==> config.mk <==
export PLATFORM = asap7
export DESIGN_NAME = csa_stream_accum
export DESIGN_NICKNAME = d
export VERILOG_FILES = /design/src/rtl/csa_stream_accum.sv
export SDC_FILE = /design/constraint.sdc
export NUM_CORES = 1
export LEC_CHECK = 0
export ABC_AREA = 0
export BUFFER_PORTS_ARGS = -buffer_cell BUFx2_ASAP7_75t_R
export CORE_ASPECT_RATIO = 0.6
export CORE_MARGIN = 1.2
export CORE_UTILIZATION = 54
export CORNER = TC
export CTS_CLUSTER_DIAMETER = 5
export DETAILED_ROUTE_END_ITERATION = 8
export PLACE_DENSITY = 0.9
export SYNTH_ARGS = -nofsm -noshare
export SYNTH_HDL_FRONTEND = slang
export SYNTH_SLANG_ARGS = --single-unit
==> constraint.sdc <==
# times in ps, capacitances in fF
create_clock -name clk -period 310 [get_ports clk]
set_input_delay 31 -clock clk [delete_from_list [all_inputs] [get_ports clk]]
set_output_delay 31 -clock clk [all_outputs]
set_load 1 [all_outputs]
==> src/rtl/csa_stream_accum.sv <==
// Streaming carry-save accumulator: folds three operands per beat into a redundant
// (sum, carry) pair and resolves it with one carry-propagate add at packet end.
module csa_stream_accum #(
  parameter int WIDTH = 4,
  parameter int ACC_W = 16,
  parameter int CNT_W = 8
) (
  input  logic             clk,
  input  logic             rst_n,
  input  logic             in_valid,
  output logic             in_ready,
  input  logic [WIDTH-1:0] in_a,
  input  logic [WIDTH-1:0] in_b,
  input  logic [WIDTH-1:0] in_c,
  input  logic             in_last,
  output logic             out_valid,
  input  logic             out_ready,
  output logic [ACC_W-1:0] out_sum,
  output logic [CNT_W-1:0] out_beats,
  output logic             out_ovf
);

  localparam logic [1:0] ACCUM   = 2'd0;
  localparam logic [1:0] RESOLVE = 2'd1;
  localparam logic [1:0] DONE    = 2'd2;

  function automatic logic [ACC_W-1:0] csa_sum(input logic [ACC_W-1:0] x,
                                               input logic [ACC_W-1:0] y,
                                               input logic [ACC_W-1:0] z);
    return x ^ y ^ z;
  endfunction

  function automatic logic [ACC_W-1:0] csa_carry(input logic [ACC_W-1:0] x,
                                                 input logic [ACC_W-1:0] y,
                                                 input logic [ACC_W-1:0] z);
    return (x & y) | (z & (x ^ y));
  endfunction

  function automatic logic [CNT_W-1:0] sat_inc(input logic [CNT_W-1:0] v);
    return (&v) ? v : v + CNT_W'(1);
  endfunction

  logic [1:0]       state;
  logic             vld_p0;
  logic             last_p0;
  logic [ACC_W-1:0] a_p0, b_p0, c_p0;
  logic [ACC_W-1:0] acc_s, acc_c;
  logic [CNT_W-1:0] cnt;
  logic             ovf;
  logic [ACC_W-1:0] s1, k1, s2, k2, s3, k3;
  logic             fold_ovf;
  logic [ACC_W:0]   total;
  logic             take;

  // Stall input while the last beat is still waiting to be folded in.
  assign in_ready = rst_n & (state == ACCUM) & ~(vld_p0 & last_p0);
  assign take     = in_valid & in_ready;

  // p0: register operands, zero-extended to accumulator width
  always_ff @(posedge clk) begin
    if (take) begin
      a_p0 <= ACC_W'(in_a);
      b_p0 <= ACC_W'(in_b);
      c_p0 <= ACC_W'(in_c);
    end
  end

  // p1: three chained 3:2 compressors; every carry MSB shifted out is a lost 2^ACC_W
  assign s1 = csa_sum(a_p0, b_p0, c_p0);
  assign k1 = csa_carry(a_p0, b_p0, c_p0);
  assign s2 = csa_sum(s1, k1 << 1, acc_s);
  assign k2 = csa_carry(s1, k1 << 1, acc_s);
  assign s3 = csa_sum(s2, k2 << 1, acc_c);
  assign k3 = csa_carry(s2, k2 << 1, acc_c);
  assign fold_ovf = k1[ACC_W-1] | k2[ACC_W-1] | k3[ACC_W-1];
  assign total    = {1'b0, acc_s} + {1'b0, acc_c};

  always_ff @(posedge clk or negedge rst_n) begin
    if (!rst_n) begin
      state     <= ACCUM;
      vld_p0    <= 1'b0;
      last_p0   <= 1'b0;
      acc_s     <= '0;
      acc_c     <= '0;
      cnt       <= '0;
      ovf       <= 1'b0;
      out_sum   <= '0;
      out_beats <= '0;
      out_ovf   <= 1'b0;
      out_valid <= 1'b0;
    end else begin
      vld_p0 <= take;
      if (take) last_p0 <= in_last;
      case (state)
        ACCUM: begin
          if (vld_p0) begin
            acc_s <= s3;
            acc_c <= k3 << 1;
            cnt   <= sat_inc(cnt);
            ovf   <= ovf | fold_ovf;
            if (last_p0) state <= RESOLVE;
          end
        end
        RESOLVE: begin
          out_sum   <= total[ACC_W-1:0];
          out_ovf   <= ovf | total[ACC_W];
          out_beats <= cnt;
          out_valid <= 1'b1;
          state     <= DONE;
        end
        DONE: begin
          if (out_ready) begin
            acc_s     <= '0;
            acc_c     <= '0;
            cnt       <= '0;
            ovf       <= 1'b0;
            out_valid <= 1'b0;
            state     <= ACCUM;
          end
        end
        default: state <= ACCUM;
      endcase
    end
  end

endmodule

## Word-level counts from Yosys, hierarchy flattened

Cells that the tools add are included.

- Register bits after elaboration: 83
- Input port bits: 17
- Output and inout bits: 27
- Word-level logic and storage cells: 71

- $add $sub $neg: 2
- Equality and inequality tests: 6
- Multiplexer cells: 17
- Bitwise logic cells: 24
- Reduce and logical (&&, ||, !) cells: 8

Operator list:

| kind | number |
|---|---|
| $pmux 16 s2 | 2 |
| $and 16x16->16 | 3 |
| $mux 16 | 3 |
| $xor 16x16->16 | 3 |
| $or 16x16->16 | 2 |
| $mux 8 | 3 |
| $add 16x16->17 | 1 |
| $and 16x5->16 | 1 |
| $pmux 8 s2 | 1 |
| $xor 16x4->16 | 1 |
| $xor 16x5->16 | 1 |
| $add 8x1->8 const B | 1 |
| $and 4x4->4 | 2 |
| $ne 2x2->1 const B | 4 |
| $reduce_and 8->1 | 1 |
| $mux 2 | 3 |
| $pmux 2 s3 | 1 |
| $reduce_and 3->1 | 2 |
| $and 1x1->1 | 4 |
| $or 4x4->4 | 1 |
| $pmux 1 s2 | 2 |
| $reduce_and 4->1 | 1 |
| $reduce_bool 2->1 | 2 |
| $xor 4x4->4 | 1 |
| 8 further kinds | 11 |

## Logic depth before layout (Yosys ltp)

Gate-level depths: netlist (run 1).

- Depth after elaboration: 13
- Gate-level depth with buffers: 8
- Gate-level depth less buffers: 8

## Worst setup path after synthesis (run 1)

OpenSTA, ideal clock, no wires.

- Path type: reg-to-reg
- Start: register acc_c[3]
- End: register out_ovf
- Library setup time: 28.2 ps
- Arrival time: 318.0 ps
- Data required time: 281.8 ps
- Slack: -36.2 ps
- Stages on the path, launching flop included: 9
- Buffers on the path: 0
- Clock period less this slack: 346.2 ps
- Cells stage by stage: DFFASRHQNx1 > INVx1 > FAx1 > MAJx2 > OA221x2 > OR3x1 > OA21x2 > OA211x2 > AOI221x1

- Word-level cells in the longest chain between the ends: 2

RTL lines:

| element | RTL line | text |
|---|---|---|
| start: declaration | 47 | `logic [ACC_W-1:0] acc_s, acc_c;` |
| start signal: assignment | 98 | `acc_c <= k3 << 1;` |
| $add 16x16->17 | 76 | `assign total = {1'b0, acc_s} + {1'b0, acc_c};` |
| $or 1x1->1 | 106 | `out_ovf <= ovf \| total[ACC_W];` |
| end signal: assignment | 106 |  |
| end: declaration | 20 | `output logic out_ovf` |

Every way passes these cells.
A chain may end at the register's enable or synchronous reset.

## Final worst setup path (run 1)

- Start: register acc_c[2]
- End: register out_sum[12]

- Word-level cells in the longest chain between the ends: 1

RTL lines:

| element | RTL line | text |
|---|---|---|
| $add 16x16->17 | 76 |  |
| end signal: assignment | 105 | `out_sum <= total[ACC_W-1:0];` |
| end: declaration | 18 | `output logic [ACC_W-1:0] out_sum,` |

Every way passes these cells.

==> impl_metrics.json, run 1 <==
{
  "status": "finished, violations left",
  "violations": "negative setup slack",
  "viasPerCell": 6.907,
  "async_flop_share_pct": 85.19,
  "power_density_nw_per_um2": 18660,
  "start_util_pct": 56.14,
  "finalSetupViolations": 4,
  "required_ps": 359,
  "r2r_setup_slack_ps": -18,
  "crit_path_max_incr_delay_ps": 68,
  "drive_above_1_share_pct": 39.12,
  "crit_chain": "NOR2x1, FAx1, MAJx2, OA221x2, OR3x1, OA21x2, XNOR2x2, OA21x2",
  "synth.cell_area_sq_um": 67.49,
  "postSynthCellCount": 462,
  "synth_comb_area_leader": "compound AO/OA/AOI/OAI gates",
  "ant_nets": 0,
  "fin_skew_ps": 4.667,
  "die_h_microns": 11.06,
  "via_count": 4807,
  "grtUsagem3_pct": 16.51,
  "use_m4_pct": 2.709,
  "cp_max_fo": 3,
  "slew_headroom_pct": 31.16,
  "synth_xor_area_share_pct": 5.703,
  "post-route-min-period_ps": 328.4,
  "synth_top_area_share_pct": 38.76,
  "fin_nets": 658,
  "yosysTopAreaCell": "DFFASRHQNx1",
  "ys_ff_latch": 81,
  "fin_util_pct": 67.49,
  "cp-start-kind": "flop",
  "endpoint_kind": "flop",
  "finish.instance_area_sq_um": 81.14,
  "cp_slowest_cell": "DFFASRHQNx1",
  "drt_wl_total_microns": 1300,
  "synthAdderAreaFrac_pct": 5.185,
  "place.gp.congestion": 0.5963,
  "yosysWarnings": 1,
  "grt_start_max_net_pins": 70,
  "antenna_cells": 0,
  "placed_area_sq_um": 76.78,
  "worstPathArrival_ps": 377,
  "cp-startpoint": "acc_c[2]",
  "rsz0062_at_grt": "true",
  "netlist_top_cells_area": "DFFASRHQNx1 (39%), OA21x2 (5.9%), AO21x1 (5.2%)",
  "r2r-end": "out_sum[12]",
  "root_buffer": "BUFx4",
  "worstSkewPairLatency_ps": 66,
  "cellLeakagePower_uw": 0.06035,
  "ff2ff_path_depth": 8,
  "crit_type": "flop to flop",
  "synth_cell_type_count": 38,
  "cts.reportedPaths.clkPinSlew_ps": 28,
  "peakVddDrop_uv": 5994,
  "drv_cap": 0,
  "rows": 31,
  "io_buffers": 43,
  "cts_tree": "built",
  "dieArea_sq_um": 186.1,
  "design.core.area_sq_um": 120.2,
  "grt_busiest_layer": "M2",
  "critPathCapture": "out_sum[12]",
  "ioPinCount": 44,
  "grt_pass1_wl_microns": 2132,
  "grtUsageTotal_pct": 8.829,
  "drc": 0,
  "area_growth_pct": 20.22,
  "cts_max_level": 3,
  "postLayoutSetupSlackWorst_ps": -18.37,
  "hpwl_microns": 936,
  "r2r-start": "acc_c[2]",
  "cts_made_buffers": 9,
  "fmax_mhz": 3045,
  "m2_usage_pct": 22.19,
  "tightest_slew_ps": 220.3,
  "overflow": 0,
  "final_max_slew_viol_count": 0,
  "drt_iter0_markers": 71,
  "min_path_type": "input port to flop",
  "dr.pass1.iters": 4,
  "grt_pass1_vias": 4414,
  "synth_compound_area_share_pct": 23.44,
  "finalCritPeriodShare_pct": 105.9,
  "avgSynthCellArea_sq_um": 0.1461,
  "synth.yosys.seq_area_share_pct": 43.94,
  "cts_buffer_depth": 2,
  "hold_viol": 0,
  "cpMostUsedCell": "OA21x2",
  "synthSimpleGateAreaFrac_pct": 14.26,
  "die-width_microns": 16.83,
  "clock_sinks": 81,
  "wl_per_cell_microns": 1.868,
  "ys.flop_type": "DFFASRHQNx1"
}
synth_stat cells (all sizes together) (13+ instances only):
library cell	n
OR2	19
XNOR2	13
OR3	15
OAI21	22
BUF	30
NAND2	26
AO21	41
OAI22	16
INV	60
OA21	39
DFFASRHQN	69
NOR2	20
placed cells by master, fill, tap and decap left out, types with 11 or more instances in the layout:
| master | instances |
|---|---|
| AO21x1 | 40 |
| BUFx2 | 71 |
| BUFx3 | 45 |
| DFFASRHQNx1 | 69 |
| DFFHQNx1 | 12 |
| FAx1 | 12 |
| INVx1 | 57 |
| NAND2x1 | 25 |
| NOR2x1 | 20 |
| OA21x2 | 39 |
| OAI21x1 | 22 |
| OAI22x1 | 16 |
| OR2x2 | 19 |
| OR3x1 | 15 |
| TIEHIx1 | 69 |
| XNOR2x2 | 13 |
| XOR2x2 | 11 |
cells by family (layout without fill, tap and decap cells):
| logic type | after synthesis | in the layout |
|---|---|---|
| flops | 81 | 81 |
| simple gates | 106 | 106 |
| fa+ha+maj | 20 | 20 |
| buf+inv | 90 | 194 |
| other cells | 1 | 69 |
| xor+xnor | 24 | 24 |
| compound gates | 140 | 140 |
per-layer routing:
layer,part of all wire [%],wire (microns)
M2,37,480
M4,14,177
M3,48,619
M6,0,0
M7,0,0
M5,1.8,23
through the flow:
stage / hold slack (ps) / std cells / setup TNS (ps) / total power [uW] / worst slack (ps)
floorplan: 9.837 / 530 / -76.74 / 1139 / -30.58
global placement: 47.60 / 646 / -8.922 / 1285 / -7.610
detailed placement: 47.86 / 646 / -26.52 / 1303 / -14.26
CTS: 4.958 / 690 / -44.76 / 1488 / -14.12
global route: 5.005 / 696 / -109.2 / 1574 / -25.16
finish: 8.898 / 696 / -62.10 / 1514 / -18.37
how the worst min path moves through the flow:
stage / start / endpoint / slack [ps] / cells after the start
after floorplan: rst_n / acc_c[10] / 10 / 0
after global placement: out_ready / state[1] / 48 / 2
after detailed placement: out_ready / state[1] / 48 / 2
after CTS: out_ready / state[1] / 5 / 4
after global routing: out_ready / state[1] / 5 / 4
final: out_ready / state[1] / 9 / 4
sequential cells by signal, summed over array words and instances (netlist names):
signal / count
out_beats: 8
a_p0: 4
cnt: 8
out_ovf: 1
b_p0: 4
vld_p0: 1
acc_c: 14
ovf: 1
c_p0: 4
state: 2
last_p0: 1
out_valid: 1
acc_s: 16
out_sum: 16
critical path: cells and delay by family, from the launching register on:
kind | cells | cell delay [ps]
AO/OA/AOI/OAI | 3 | 84
flip-flops | 1 | 68
adder cells (fa/ha/maj) | 2 | 68
AND/OR/NAND/NOR | 2 | 61
XOR/XNOR | 1 | 29
timing repair:
item / CTS / global route
gates resized for setup: 0 / 1
hold buffers: 28 / 0
pin swaps: 2 / 6
cloned: 0 / 0
setup buffers: 0 / 6
hold endpoints to repair: 14 / 0
endpoints found under the setup margin: 4 / 7
where the power goes:
group          switching (uW)  leakage (uW)  internal [uW]
combinational             398        0.0445            403
sequential               84.9        0.0140            441
clock                     122       0.00186           64.9
layout make-up:
cell class | count | area, sq um
multi-input cells | 290 | 32.79
clock buffers | 9 | 0.9185
clock inverters | 7 | 0.8602
repair buffers | 118 | 9.404
tie cells | 69 | 3.018
well taps | 62 | 1.808
flip-flops and latches | 81 | 29.66
fillers | 547 | 39.09
inverters | 60 | 2.683
Note: power is estimated with default switching activity, not from simulation.
==> run 2, diff against run 1 <==
- BUFFER_PORTS_ARGS: -buffer_cell BUFx2_ASAP7_75t_R -> -buffer_cell BUFx4_ASAP7_75t_R
- REMOVE_ABC_BUFFERS: not set -> 1
==> run 2 against run 1 <==
Effect of this change:
- global-route usage barely moved
- critical path depth did not move
- clock power rose by 41%
- the flow still finishes with violations (negative setup slack)
- via count rose by 0.96%
==> impl_metrics.json, run 2 (synthesis gave the netlist of run 1 again) <==
{
  "clockPowerShare_pct": 16.2,
  "ioPinCount": 44,
  "dr.pass1.iters": 4,
  "cts_buffer_depth": 2,
  "final_max_slew_viol_count": 0,
  "design.core.area_sq_um": 120.2,
  "grt_pass1_wl_microns": 2146,
  "slew_headroom_pct": 24.91,
  "reg.largest.list": "acc_s x16, out_sum x16, acc_c x14",
  "r2r-end": "out_sum[12]",
  "die-width_microns": 16.83,
  "drt_wl_total_microns": 1319,
  "via_count": 4853,
  "clock_sinks": 81,
  "worstPathArrival_ps": 371,
  "grt_start_max_net_pins": 70,
  "endpoint_kind": "flop",
  "most-common-layout-cells": "DFFASRHQNx1 (69), TIEHIx1 (69), INVx1 (56)",
  "hold_start": "in_last",
  "dieArea_sq_um": 186.1,
  "drc": 0,
  "finalCritPeriodShare_pct": 104.3,
  "overflow": 0,
  "post-route-min-period_ps": 323.2,
  "hold_viol": 0,
  "postLayoutSetupSlackWorst_ps": -13.23,
  "cp_max_fo": 3,
  "crit_type": "flop to flop",
  "die_h_microns": 11.06,
  "wl_per_cell_microns": 1.914,
  "viasPerCell": 7.044,
  "rows": 31,
  "violations": "negative setup slack",
  "grt_pass1_vias": 4436,
  "required_ps": 358,
  "internal_power_uw": 1034,
  "drv_cap": 0,
  "min_path_type": "input port to flop",
  "cts_made_buffers": 9,
  "placed_area_sq_um": 78.43,
  "fmax_mhz": 3094,
  "drt_iter0_markers": 117,
  "ant_nets": 0,
  "status": "finished, violations left",
  "peakVddDrop_uv": 5526,
  "tightest_slew_ps": 240.3,
  "place.gp.congestion": 0.5747,
  "power_density_nw_per_um2": 19650,
  "r2r-start": "acc_s[2]",
  "hpwl_microns": 959.9,
  "antenna_cells": 0,
  "fin_skew_ps": 5.610,
  "swShare_pct": 36.40,
  "combPwrFrac_pct": 51.3,
  "cp-start-kind": "flop",
  "power_frac_seq_pct": 32.5,
  "fin_nets": 651,
  "drive_above_1_share_pct": 38.60,
  "rsz0062_at_grt": "true",
  "holdWs_ps": 6.510,
  "cts_tree": "built",
  "worstSkewPairLatency_ps": 66,
  "r2r_setup_slack_ps": -13,
  "hold-path-endpoint": "last_p0",
  "start_util_pct": 56.14,
  "cts_max_level": 3,
  "io_buffers": 43,
  "root_buffer": "BUFx4",
  "grtUsageTotal_pct": 8.864,
  "finalSetupViolations": 4,
  "hold_depth": 3,
  "p_sw_uw": 591.7,
  "area_growth_pct": 22.60,
  "ff2ff_path_depth": 8,
  "cts.reportedPaths.clkPinSlew_ps": 27,
  "cellLeakagePower_uw": 0.06450,
  "finish.instance_area_sq_um": 82.74,
  "fillers": 544
}
run 2: changes by cell type in the layout (fill, tap and decap cells not counted), sizes merged:
cell,before,now
INV,66,61
CKINVDC,1,0
BUF,127,126
run 2: worst max path at each step:
stage	startpoint	cells after the start	to
3_5_place_dp	acc_c[3]	8	out_ovf
5_1_grt	acc_s[2]	8	out_ovf
4_1_cts	acc_s[2]	8	out_sum[12]
3_3_place_gp	acc_c[3]	8	out_ovf
2_1_floorplan	state[1]	6	cnt[4]
6_report	acc_s[2]	8	out_sum[12]
run 2: final cells by class:
class,count,area [sq um],share of cell area (%)
Inverter,60,2.697,3.260
Clock buffer,15,2.377,2.872
Timing Repair Buffer,111,10.29,12.44
Multi-Input combinational cell,290,32.79,39.63
Tie cell,69,3.018,3.648
Sequential cell,81,29.66,35.84
Clock inverter,1,0.1021,0.1233
Tap cell,62,1.808,2.185
run 2: worst max-delay path: stages, from the launching register on:
cell and delay (ps):
DFFASRHQNx1 68, NOR2x1 23, FAx1 27, MAJx2 36
OA221x2 33, OR3x1 38, OA21x2 31, XNOR2x2 29
OA21x2 20
run 2: through the flow:
step | TNS, ps | total power [uW] | worst slack [ps] | utilization [%] | cells
after floorplan | -591.9 | 1111 | -52.55 | - | 500
after global placement | -10.63 | 1319 | -8.256 | 65.23 | 650
after detailed placement | -34.28 | 1339 | -16.15 | 65.23 | 650
after CTS | -26.66 | 1604 | -8.933 | 68.29 | 682
after global routing | -77.74 | 1684 | -20.69 | 68.82 | 689
final | -45.12 | 1626 | -13.23 | 68.82 | 689
run 2: power groups by stage:
stage	clock network, uW	logic (uW)	registers [uW]
floorplan	0	559	552
global placement	0	786	533
detailed placement	0	801	537
CTS	265	810	529
global route	274	873	536
finish	264	833	528
run 2: per-layer routing:
metal	GRT usage (%)	wire [microns]	vias to the layer above
M1	-	-	1754
M2	20.56	459	2715
M3	17.62	663	338
M4	3.108	163	46
M5	2.002	33	0
M6	0	0	0
M7	0	0	-
run 2: what timing repair did:
action	CTS	global route
hold buffers	15	0
endpoints found under the setup margin	4	11
setup buffers	1	7
pin swaps	8	7
endpoints found under the hold margin	14	0
resized for setup	1	2
==> run 3, diff against run 2 <==
- CELL_PAD_IN_SITES_DETAIL_PLACEMENT: not set -> 2
- CELL_PAD_IN_SITES_GLOBAL_PLACEMENT: not set -> 2
- CORE_UTILIZATION: 54 -> 37
- PLACE_DENSITY: 0.9 -> 0.89
==> run 3 against run 2 <==
Effect of this change:
- the flow still finishes with violations (negative setup slack)
- routed wire length up 22%
- first-iteration DRC count down 33%
- clock power is 26% lower
- non-clock buffer count up 3
- fmax is 0.32% lower
- cell area fell by 0.21%
- register-to-register slack about the same
- final cell count is 2.5% higher
- clock skew down 0.93 ps
- combinational power is 2.5% higher
- critical path type unchanged
- highest routed layer unchanged
==> impl_metrics.json, run 3 (synthesis gave the netlist of run 1 again) <==
{
  "status": "finished, violations left",
  "violations": "negative setup slack",
  "drv_cap": 0,
  "hpwl_microns": 1175,
  "cts_buffer_depth": 2,
  "fin_skew_ps": 4.676,
  "cpMostUsedCell": "OA21x2",
  "holdWs_ps": 7.982,
  "grt_pass1_wl_microns": 2525,
  "reg.largest.list": "acc_s x16, out_sum x16, acc_c x14",
  "tns_ps": -55.15,
  "crit_type": "flop to flop",
  "root_buffer": "BUFx4",
  "ioPinCount": 44,
  "cp.buffers_inverters": 0,
  "worstPathArrival_ps": 372,
  "cp_max_fo": 3,
  "fmax_mhz": 3084,
  "required_ps": 358,
  "drt_wl_total_microns": 1613,
  "postLayoutSetupSlackWorst_ps": -14.27,
  "crit_chain": "NOR2x1, FAx1, MAJx2, OA221x2, OR3x1, OA21x2, XNOR2x2, OA21x2",
  "start_util_pct": 37.83,
  "cts_tree": "built",
  "crit_family": "compound AO/OA/AOI/OAI gates",
  "viasPerCell": 6.878,
  "grtUsageTotal_pct": 7.896,
  "grt_start_max_net_pins": 70,
  "die-width_microns": 19.84,
  "hold_viol": 0,
  "worstSkewPairLatency_ps": 66,
  "dr.pass1.iters": 3,
  "ant_nets": 0,
  "finalSetupViolations": 5,
  "slew_headroom_pct": 55.78,
  "drt_iter0_markers": 78,
  "io_buffers": 43,
  "cts.reportedPaths.clkPinSlew_ps": 26,
  "overflow": 0,
  "tightest_slew_ps": 141.5,
  "place.gp.congestion": 0.5198,
  "drive_above_1_share_pct": 38.89,
  "dieArea_sq_um": 255.1,
  "post-route-min-period_ps": 324.3,
  "via_count": 4856,
  "antenna_cells": 0,
  "rsz0062_at_grt": "true",
  "rows": 38,
  "cellLeakagePower_uw": 0.06339,
  "power_density_nw_per_um2": 19080,
  "fin_nets": 654,
  "cp_slowest_cell": "DFFASRHQNx1",
  "cts_made_buffers": 9,
  "clock_sinks": 81,
  "final_max_slew_viol_count": 0,
  "grt_pass1_vias": 4783,
  "cp-start-kind": "flop",
  "crit_path_max_incr_delay_ps": 71,
  "die_h_microns": 12.86,
  "endpoint_kind": "flop",
  "cts_max_level": 3,
  "peakVddDrop_uv": 4429,
  "finalCritPeriodShare_pct": 104.6,
  "most-common-layout-cells": "DFFASRHQNx1 (69), TIEHIx1 (69), INVx1 (56)",
  "design.core.area_sq_um": 178.4,
  "drc": 0,
  "min_path_type": "input port to asynchronous set/reset pin",
  "area_growth_pct": 22.34,
  "wl_per_cell_microns": 2.285
}
-- run 3: changes by cell type in the layout (fill, tap and decap cells not counted), sizes merged --
cell | before | now
BUF | 126 | 128
INV | 61 | 62
-- run 3: per-layer routing --
metal  wire length (microns)  vias up  global-route usage, %
M7                         0        -                      0
M6                         0        0                      0
M5                        31        0                  1.614
M4                       121       34                  2.136
M3                       789      232                  15.93
M2                       670     2831                  18.80
M1                         -     1759                      -
-- run 3: tightest hold or removal path: stages --
cell    delay, ps
BUFx2          13
BUFx4          24
BUFx6f         43
-- run 3: layout make-up --
type | count | area [sq um]
Sequential cell | 81 | 29.66
Multi-Input combinational cell | 290 | 32.79
Tap cell | 76 | 2.216
Clock inverter | 2 | 0.1458
Timing Repair Buffer | 114 | 10.54
Fill cell | 1084 | 95.83
Clock buffer | 14 | 1.502
Inverter | 60 | 2.697
Tie cell | 69 | 3.018
-- run 3: what timing repair did --
action,in CTS,in global routing
gates resized for setup,0,3
setup buffers,3,7
hold endpoints to repair,39,0
hold buffers,16,0
gates cloned,0,0
endpoints found under the setup margin,5,7
pin swaps,2,5
-- run 3: per-stage QoR --
stage               util (%)  setup slack (ps)  instances  area [sq um]  total power [uW]
finish                 46.28            -14.27        706         82.57              1575
global route           46.28            -23.49        706         82.57              1645
CTS                    45.91            -11.94        699         81.91              1565
detailed placement     44.19            -12.49        664         78.83              1356
global placement       44.19            -6.487        664         78.83              1333
floorplan                  -            -52.55        500         68.12              1111
-- run 3: path summary, 6_finish.rpt --
kind                            slack (ps)  cells past startpoint           end  startpoint
worst max-delay path                   -14                      8   out_sum[12]    acc_c[2]
worst min-delay path                     8                      3  out_beats[3]       rst_n
worst max register to register         -14                      8   out_sum[12]    acc_c[2]
worst min register to register          57                      1           ovf         ovf
max in group asynchronous              253                      3     acc_c[12]       rst_n
min in group clk                         9                      3       c_p0[0]     in_c[0]
-- run 3: report_power, final --
group          total [uW]  switching, uW  internal (uW)
combinational         854            411            443
clock                 195            108           86.3
sequential            527           85.6            441
total                1580            605            970
